==> src/rtl/pulse_cnt_pkg.sv <==
`default_nettype none
// ============================================================================
// Module      : pulse_cnt_pkg
// Description : Shared edge-mode encodings and qualified-event decode for the
//               multi-channel pulse counter.
// Revision    : 1.0 - initial release
// ============================================================================
package pulse_cnt_pkg;

    // Edge-mode encodings presented on i_edge_mode
    localparam logic [1:0] EDGE_RISE = 2'b00;
    localparam logic [1:0] EDGE_FALL = 2'b01;
    localparam logic [1:0] EDGE_BOTH = 2'b10;
    localparam logic [1:0] EDGE_HIGH = 2'b11;

    // Decode one channel's qualified event from the synchronised level (s2)
    // and its one-cycle history (s3). Both-edge mode can only ever produce a
    // single event per cycle, since rise and fall are mutually exclusive.
    function automatic logic qual_event(
        input logic [1:0] mode,
        input logic       s2,
        input logic       s3
    );
        logic w_evt;
        w_evt = 1'b0;
        case (mode)
            EDGE_RISE: w_evt = s2 & ~s3;
            EDGE_FALL: w_evt = ~s2 & s3;
            EDGE_BOTH: w_evt = s2 ^ s3;
            default:   w_evt = s2;
        endcase
        return w_evt;
    endfunction

endpackage
`default_nettype wire

==> src/rtl/pulse_cnt_ch.sv <==
`default_nettype none
// ============================================================================
// Module      : pulse_cnt_ch
// Description : One pulse-counter channel: 2-flop synchroniser, history flop,
//               event decode, live counter and sticky overflow flag.
//               Build option PULSE_CNT_SAT_EN: counter saturates at its
//               maximum instead of wrapping to zero.
// Revision    : 1.0 - initial release
// ============================================================================
module pulse_cnt_ch
    import pulse_cnt_pkg::*;
#(
    parameter int CNT_W = 16
) (
    input  logic             i_clk,
    input  logic             i_rst,
    input  logic             i_pulse,
    input  logic             i_en,
    input  logic [1:0]       i_edge_mode,
    input  logic             i_clr,
    output logic [CNT_W-1:0] o_cnt,
    output logic             o_ovf
);

    localparam logic [CNT_W-1:0] c_cnt_max = '1;
    localparam logic [CNT_W-1:0] c_cnt_one = {{(CNT_W-1){1'b0}}, 1'b1};

    logic             r_s1;
    logic             r_s2;
    logic             r_s3;
    logic             w_evt;
    logic [CNT_W-1:0] r_cnt;
    logic             r_ovf;

    // Synchronise the asynchronous input and keep one cycle of history.
    // History resets low, so an input held high through reset reads as a rise.
    always_ff @(posedge i_clk) begin
        if (i_rst) begin
            r_s1 <= 1'b0;
            r_s2 <= 1'b0;
            r_s3 <= 1'b0;
        end else begin
            r_s1 <= i_pulse;
            r_s2 <= r_s1;
            r_s3 <= r_s2;
        end
    end

    // Qualified event for the selected mode; enable gating happens at the counter
    always_comb begin
        w_evt = qual_event(i_edge_mode, r_s2, r_s3);
    end

    // Live counter and sticky overflow: reset > clear > increment
    always_ff @(posedge i_clk) begin
        if (i_rst) begin
            r_cnt <= '0;
            r_ovf <= 1'b0;
        end else if (i_clr) begin
            r_cnt <= '0;
            r_ovf <= 1'b0;
        end else if (i_en && w_evt) begin
            if (r_cnt == c_cnt_max) begin
`ifdef PULSE_CNT_SAT_EN
                r_cnt <= c_cnt_max;
`else
                r_cnt <= '0;
`endif
                r_ovf <= 1'b1;
            end else begin
                r_cnt <= r_cnt + c_cnt_one;
            end
        end
    end

    assign o_cnt = r_cnt;
    assign o_ovf = r_ovf;

endmodule
`default_nettype wire

==> src/rtl/pulse_cnt_multi.sv <==
`default_nettype none
// ============================================================================
// Module      : pulse_cnt_multi
// Description : CH_NUM-channel pulse/high-time counter with sticky overflow,
//               synchronous clear, atomic snapshot into a shadow bank and a
//               single indexed read port onto the shadow bank.
//               Build option PULSE_CNT_SAT_EN: per-channel counters saturate
//               instead of wrapping.
// Revision    : 1.0 - initial release
// ============================================================================
module pulse_cnt_multi
    import pulse_cnt_pkg::*;
#(
    parameter int CH_NUM = 16,
    parameter int CNT_W  = 16,
    parameter int CH_W   = (CH_NUM > 1) ? $clog2(CH_NUM) : 1
) (
    input  logic              i_clk,
    input  logic              i_rst,
    input  logic [CH_NUM-1:0] i_pulse,
    input  logic              i_en,
    input  logic [1:0]        i_edge_mode,
    input  logic              i_clr,
    input  logic              i_snap,
    input  logic              i_rd_req,
    input  logic [CH_W-1:0]   i_rd_ch,
    output logic              o_rd_vld,
    output logic [CNT_W-1:0]  o_rd_data,
    output logic [CH_NUM-1:0] o_ovf
);

    logic [CNT_W-1:0] w_live   [CH_NUM];
    logic [CNT_W-1:0] r_shadow [CH_NUM];
    logic [CNT_W-1:0] w_rd_sel;
    logic             r_rd_vld;
    logic [CNT_W-1:0] r_rd_data;

    generate
        for (genvar g = 0; g < CH_NUM; g++) begin : g_ch
            pulse_cnt_ch #(
                .CNT_W (CNT_W)
            ) u_ch (
                .i_clk       (i_clk),
                .i_rst       (i_rst),
                .i_pulse     (i_pulse[g]),
                .i_en        (i_en),
                .i_edge_mode (i_edge_mode),
                .i_clr       (i_clr),
                .o_cnt       (w_live[g]),
                .o_ovf       (o_ovf[g])
            );
        end
    endgenerate

    // Shadow bank captures the pre-update live values, so snap+clear in the
    // same cycle is an atomic read-and-clear. Clear never touches the shadow.
    always_ff @(posedge i_clk) begin
        if (i_rst) begin
            for (int i = 0; i < CH_NUM; i++) begin
                r_shadow[i] <= '0;
            end
        end else if (i_snap) begin
            for (int i = 0; i < CH_NUM; i++) begin
                r_shadow[i] <= w_live[i];
            end
        end
    end

    // Read mux over the shadow bank; an index past the last channel selects 0
    always_comb begin
        w_rd_sel = '0;
        for (int i = 0; i < CH_NUM; i++) begin
            if (i_rd_ch == CH_W'(i)) begin
                w_rd_sel = r_shadow[i];
            end
        end
    end

    // Registered read port: valid one cycle after the request, data held otherwise.
    // The mux sees the shadow before any same-cycle snapshot lands.
    always_ff @(posedge i_clk) begin
        if (i_rst) begin
            r_rd_vld  <= 1'b0;
            r_rd_data <= '0;
        end else begin
            r_rd_vld <= i_rd_req;
            if (i_rd_req) begin
                r_rd_data <= w_rd_sel;
            end
        end
    end

    assign o_rd_vld  = r_rd_vld;
    assign o_rd_data = r_rd_data;

endmodule
`default_nettype wire

==> config.mk <==
export PLATFORM = ihp-sg13g2
export DESIGN_NAME = pulse_cnt_multi
export DESIGN_NICKNAME = d
export VERILOG_FILES = /design/src/rtl/pulse_cnt_pkg.sv /design/src/rtl/pulse_cnt_ch.sv /design/src/rtl/pulse_cnt_multi.sv
export SDC_FILE = /design/constraint.sdc
export NUM_CORES = 1
export LEC_CHECK = 0
export ABC_CLOCK_PERIOD_IN_PS = 1800
export BUFFER_PORTS_ARGS = -buffer_cell sg13g2_buf_2
export CORE_ASPECT_RATIO = 0.8
export CORE_MARGIN = 17
export CORE_UTILIZATION = 50
export DETAILED_ROUTE_END_ITERATION = 10
export GPL_TIMING_DRIVEN = 0
export PLACE_DENSITY = 0.72
export SLEW_MARGIN = 20
export SYNTH_ARGS = -nofsm -noshare
export SYNTH_HDL_FRONTEND = slang
export SYNTH_SLANG_ARGS = --single-unit
==> constraint.sdc <==
create_clock -name i_clk -period 1.8 [get_ports i_clk]
set_input_delay 0.09 -clock i_clk [delete_from_list [all_inputs] [get_ports i_clk]]
set_output_delay 0.09 -clock i_clk [all_outputs]
set_load 0.005 [all_outputs]
==> results.yml, run 1 <==
synthesis:
  ys.warnings.count: 1
  synth.distinct_cells: 36
  netlist_instances: 3565
  yosys.area_share.simple_pct: 24.5
  synthesis.area_um2: 57500
  syn_avg_cell_area_um2: 16.1
  synth_xor_area_share_pct: 0.783
  ys.flop_type: "dfrbpq_1"
  synth_compound_area_share_pct: 10.5
  ys_seq_elements: 593
  synth_comb_area_leader: "simple AND/OR/NAND/NOR gates"
  yosys-mux-area-fraction_pct: 6.07
  seq_area_frac_synth_pct: 50.5
floorplan:
  coreArea_um2: 113000
  die_area_um2: 139000
  tap_cells: 0
  fp.dieW_um: 413
  pin_count: 61
  core.rowCount: 79
  fp.dieH_um: 337
  start_util_pct: 50.8
timing:
  report.final.hold_viol_count: 0
  fin_skew_ps: 8.88
  tns_ps: -86.2
  setup_slack_ps: -86.2
  post-route-min-period_ps: 1890
  rsz0062_at_grt: "no"
  fin_hold_ws_ps: 120
  max_freq_mhz: 530
  setup_viol: 1
  tightestPinTransition_ps: 494
  fanout_violations: 1
  post-route-period-util_pct: 105
  slew_violations: 0
  slew_headroom_pct: 80.3
min_path:
  hold_path.class: "input pin to flop"
power:
  power.leakage_nw: 3120
  total_power_mw: 31.3
  max-vdd-ir-drop_mv: 21.0
  cellPowerDensity_nw_per_um2: 454
finish:
  drive_above_1_share_pct: 6.92
  final_cells: 4568
  fin_util_pct: 60.9
  design_area_um2: 68800
  syn_to_final_growth_pct: 19.7
  nNetsFinal: 4591
  diodes: 0
cts:
  path_clk_slew_ps: 20
  cts_made_buffers: 92
  cts_tree: "built"
  clk_path_buf_depth: 3
  cts-root-buf: "buf_16"
  cts.sinks: 593
  htree_num_levels: 4
  clk-insertion-delay-late_ps: 340
place:
  pre_cts_ws_ps: -912
  dp_hpwl_um: 126000
  placed_cells: 4447
  place.gp.congestion: 0.662
  placed_cell_area_um2: 64000
  port_buffers: 52
worst_setup_path:
  cp-end-kind: "flop"
  arrival_ps: 2100
  cp_slowest_cell: "buf_1"
  startpoint_type: "input pin"
  cp_data_required_time_ps: 2010
  critical_path_peak_fanout: 8
  rrSetupSlack_ps: 170
  critPathMaxStageDelay_ps: 290
  crit_path_cell_trace: "buf_2 -> buf_2 -> buf_1 -> buf_4 -> buf_1 -> buf_2 -> buf_1 -> buf_2 -> buf_1 -> a21oi_1 -> nor4_1 -> nor2_1"
  worst-setup-path-type: "input pin to flop"
flow_run:
  maxCapViolCount: 0
drt:
  drtAntennaViolNets: 0
  routedWlPerCell_um: 34.2
  vias_per_cell: 6.19
  routed_wirelength_um: 156000
  vias: 28283
  dr.pass1.iters: 5
  drc: 0
  drtIter0Drc: 2223
global_route:
  antenna_found_initial: 1
  overflow: 0
  grt_max_degree: 17
  track_usage_pct: 14.4
  grt_pass1_vias: 27662
  grt_pass1_wl_um: 223000
status:
  violations: "fanout limit, setup timing"
  outcome: "finished, violations left"
==> critical path, delay by kind of cell <==
kind,cells,cell delay [ps]
buffers and inverters,9,1590
and+or+nand+nor,2,320
AOI/OAI and AO/OA,1,80
==> cells in the mapped netlist (25+ instances only) <==
cell type / n / share of area, %
nand2b_1: 259 / 4.1
nand3_1: 145 / 2.3
nor3_1: 72 / 1.1
a21o_1: 27 / 0.60
nand4_1: 93 / 1.8
and2_1: 152 / 2.4
buf_4: 31 / 0.78
nor2_1: 231 / 2.9
buf_2: 96 / 1.5
nand3b_1: 34 / 0.75
mux2_1: 186 / 5.9
nor4_1: 25 / 0.47
dfrbpq_1: 593 / 51
a22oi_1: 43 / 0.81
nor2b_1: 68 / 1.1
and4_1: 41 / 1.0
nand2_1: 354 / 4.5
or3_1: 69 / 1.5
a21oi_1: 415 / 6.5
xnor2_1: 30 / 0.76
o21ai_1: 142 / 2.2
inv_1: 74 / 0.70
buf_1: 336 / 4.2
==> cells by family (layout without fill, tap and decap cells) <==
logic type | count (synthesis) | after routing
mux | 189 | 189
other cells | 1 | 593
compound gates | 640 | 640
xor+xnor | 31 | 31
buf+inv | 545 | 956
flops | 593 | 593
simple gates | 1566 | 1566
==> placed cells by master (no fill, tap or decap), types with 72 or more instances in the layout <==
cell / synthesis / final
nand3_1: 145 / 145
and2_1: 152 / 152
buf_16: 2 / 100
nand2_1: 354 / 354
a21oi_1: 415 / 413
inv_1: 74 / 75
nand2b_1: 259 / 259
mux2_1: 186 / 186
dfrbpq_1: 593 / 593
nand4_1: 93 / 93
o21ai_1: 142 / 142
tiehi: 1 / 593
nor2_1: 231 / 231
buf_1: 336 / 561
buf_2: 96 / 163
nor3_1: 72 / 72
==> power breakdown <==
group          switching, mW  internal, mW
sequential            0.0367          17.9
clock                   4.12          7.90
combinational          0.875         0.408
total                   5.03          26.2
==> cell type report <==
class | instances | area, um^2
inverters | 75 | 410
multi-input cells | 2426 | 24100
tie cells | 593 | 4300
clock buffers | 98 | 4450
plain buffers | 469 | 3960
flip-flops and latches | 593 | 29100
fillers | 5869 | 44300
repair buffers | 313 | 2570
clock inverters | 1 | 5.44
==> final timing paths <==
check                             start                 end  cells after the start
setup / recovery             i_rd_ch[3]        o_rd_data[5]                     12
hold / removal                    i_rst      r_shadow[1][2]                      4
setup reg to reg  g_ch[8].u_ch.o_cnt[1]  g_ch[8].u_ch.o_ovf                     10
hold reg to reg       g_ch[8].u_ch.r_s1   g_ch[8].u_ch.r_s2                      1
==> per-layer routing <==
metal | vias up | track usage [%] | wire length, um
Metal1 | 13841 | - | -
Metal4 | 196 | 1.60 | 12300
Metal5 | - | 0.839 | 3660
Metal2 | 12867 | 32.1 | 69200
Metal3 | 1379 | 23.8 | 70900
==> registers in the layout (all words and copies together) (netlist names) <==
register         count
g_ch.u_ch.r_s3      16
r_shadow           256
g_ch.u_ch.r_s2      16
o_rd_vld             1
g_ch.u_ch.o_ovf     16
o_rd_data           16
g_ch.u_ch.r_s1      16
g_ch.u_ch.o_cnt    256
==> repair_timing <==
| action | in CTS | in global routing |
|---|---|---|
| hold buffers | 16 | 0 |
| pin swaps | 4 | 2 |
| hold endpoints to repair | 16 | 0 |
| setup buffers | 6 | 1 |
| endpoints found under the setup margin | 148 | 46 |
| resized for setup | 11 | 10 |
Note: power is estimated with default switching activity, not from simulation.
==> inputs of run 2 (changes only) <==
--- a/config.mk
+++ b/config.mk
@@ -5,6 +5,7 @@
 export SDC_FILE = /design/constraint.sdc
 export NUM_CORES = 1
 export LEC_CHECK = 0
+export ABC_AREA = 1
 export ABC_CLOCK_PERIOD_IN_PS = 1800
 export BUFFER_PORTS_ARGS = -buffer_cell sg13g2_buf_2
 export CORE_ASPECT_RATIO = 0.8
@@ -12,7 +13,7 @@
 export CORE_UTILIZATION = 50
 export DETAILED_ROUTE_END_ITERATION = 10
 export GPL_TIMING_DRIVEN = 0
-export PLACE_DENSITY = 0.72
+export PLACE_DENSITY = 0.73
 export SLEW_MARGIN = 20
 export SYNTH_ARGS = -nofsm -noshare
 export SYNTH_HDL_FRONTEND = slang
==> results.yml, run 2 <==
floorplan:
  fp.dieW_um: 387
  start_util_pct: 50.5
  die_area_um2: 122000
  coreArea_um2: 98600
  core.rowCount: 74
  fp.dieH_um: 316
  pin_count: 61
  tap_cells: 0
cts:
  htree_num_levels: 4
  path_clk_slew_ps: 20
  cts_made_buffers: 92
  cts_tree: "built"
  clk_path_buf_depth: 3
  cts_setup_buffers: 0
  clk-insertion-delay-late_ps: 330
  cts-root-buf: "buf_16"
  cts.sinks: 593
finish:
  final_cell_mix: "dfrbpq_1, tiehi, nand2_1"
  final_cells: 3964
  design_area_um2: 60200
  syn_to_final_growth_pct: 20.8
  nNetsFinal: 3987
  drive_above_1_share_pct: 8.27
  diodes: 0
drt:
  vias_per_cell: 5.64
  wl_metal4_um: 8560
  drtIter0Drc: 1477
  vias: 22374
  routed_wirelength_um: 116000
  drtAntennaViolNets: 0
  wl_metal3_um: 55700
  dr.pass1.iters: 5
  drt-metal2-wl_um: 49300
  drc: 0
  routedWlPerCell_um: 29.3
synthesis:
  syn_avg_cell_area_um2: 16.1
  netlist_instances: 3086
  yosys.area.top_type_share_pct: 58.3
  seq_area_frac_synth_pct: 58.3
  ys.flop_type: "dfrbpq_1"
  synth_common_cells: "dfrbpq_1, nand2_1, inv_1, o21ai_1, nor2_1"
  ys.warnings.count: 1
  synthesis.area_um2: 49800
  yosysTopAreaCell: "dfrbpq_1"
  synth.distinct_cells: 34
  yosys-top-cells-area: "dfrbpq_1, nand2_1, o21ai_1, nor2_1, inv_1"
  ys_seq_elements: 593
  synth_most_common_cell: "dfrbpq_1"
worst_setup_path:
  cp_slowest_cell: "buf_1"
  cp.depth: 10
  critical_path_peak_fanout: 8
  path_common_cell: "buf_1"
  arrival_ps: 1990
  rr_startpoint: "g_ch[13].u_ch.r_s2"
  startpoint_type: "input pin"
  rr_worst_depth: 16
  crit_buf_inv: 8
  crit_path_cell_trace: "buf_1 -> nor2_1 -> buf_1 -> buf_2 -> inv_1 -> buf_1 -> buf_1 -> buf_1 -> buf_1 -> nor3_1"
  worst-setup-path-type: "input pin to flop"
  cp_data_required_time_ps: 2000
  crit_family: "buffers and inverters"
  critPathMaxStageDelay_ps: 350
  crit_path_start: "i_rst"
  cp-end-kind: "flop"
status:
  outcome: "finished, violations left"
  violations: "fanout limit"
timing:
  fin_skew_ps: 8.11
  report.final.hold_viol_count: 0
  setup_slack_ps: 7.17
  fin_hold_ws_ps: 56.4
  tightestPinTransition_ps: 393
  slew_headroom_pct: 84.3
  max_freq_mhz: 558
  slew_violations: 0
  post-route-min-period_ps: 1790
  rsz0062_at_grt: "no"
  fanout_violations: 1
  post-route-period-util_pct: 99.6
  setup_viol: 0
place:
  pre_cts_ws_ps: -880
  port_buffers: 52
  dp_hpwl_um: 95000
  placed_cell_area_um2: 55400
  placed_cells: 3849
  place.gp.congestion: 0.655
global_route:
  grt_util_metal4_pct: 2.00
  grt.metal3_usage_pct: 22.1
  grt_pass1_vias: 22785
  track_usage_pct: 12.4
  grt_pass1_wl_um: 170000
  busiest_layer: "Metal2"
  grt_use_metal2_pct: 25.0
  grt_max_degree: 17
  overflow: 0
  antenna_found_initial: 0
power:
  max-vdd-ir-drop_mv: 27.2
  cellPowerDensity_nw_per_um2: 508
  power.leakage_nw: 2700
flow_run:
  maxCapViolCount: 0
min_path:
  hold_path.class: "input pin to flop"
  holdCritStartpoint: "i_rst"
  min_path_cells: 3
[run 2: cell types whose count changed in the layout (fill, tap and decap cells not counted), moves of 178 or more]
cell      delta
nand2b_1   -257
nand2_1    +178
buf_1      -295
inv_1      +303
a21oi_1    -295
mux2_1     -186
[run 2: report_power, final]
group / switching [mW] / internal (mW)
sequential: 0.0114 / 17.9
clock: 3.97 / 7.90
combinational: 0.580 / 0.178
[run 2: area by class of cell]
| cell class | count | area, um^2 |
|---|---|---|
| inverters | 388 | 2150 |
| flip-flops and latches | 593 | 29100 |
| plain buffers | 187 | 1630 |
| fillers | 5085 | 38400 |
| clock buffers | 98 | 4450 |
| multi-input cells | 1917 | 17000 |
| clock inverters | 1 | 5.44 |
| tie cells | 593 | 4300 |
| repair buffers | 187 | 1620 |
[run 2: path summary, 6_finish.rpt]
path | end | slack [ps]
setup reg to reg | g_ch[13].u_ch.o_cnt[9] | 130
setup / recovery | g_ch[13].u_ch.o_cnt[7] | 7
hold reg to reg | g_ch[2].u_ch.r_s2 | 260
hold / removal | o_rd_data[1] | 60
[run 2: repair_timing]
action | in CTS | in global routing
setup endpoints to repair | 43 | 27
resized for setup | 9 | 7
pin swaps | 0 | 1
hold endpoints to repair | 16 | 0
hold buffers | 16 | 0
[run 2: kinds of logic after synthesis]
logic type      synth area share (%)
simple gates                    22.6
buf+inv                         7.58
xor+xnor                        1.43
flops                           58.3
other cells                   0.0146
compound gates                  10.0
[run 2: worst min-delay path: stages]
cell,delay [ps]
buf_1,90
buf_1,120
a21oi_1,40
[run 2: metrics by stage]
stage          TNS, ps  power (mW)  utilization, %
5_1_grt              0        31.1            61.1
3_5_place_dp    -44020        18.8            56.2
3_3_place_gp     -3400        18.7            55.4
4_1_cts              0        30.6            61.0
2_1_floorplan        0        18.5               -
6_report             0        30.6            61.1
[run 2: per-layer routing]
| metal | up-vias | share of wire, % |
|---|---|---|
| Metal1 | 11645 | - |
| Metal2 | 9810 | 42 |
| Metal3 | 770 | 48 |
| Metal4 | 149 | 7.4 |
| Metal5 | - | 2.4 |
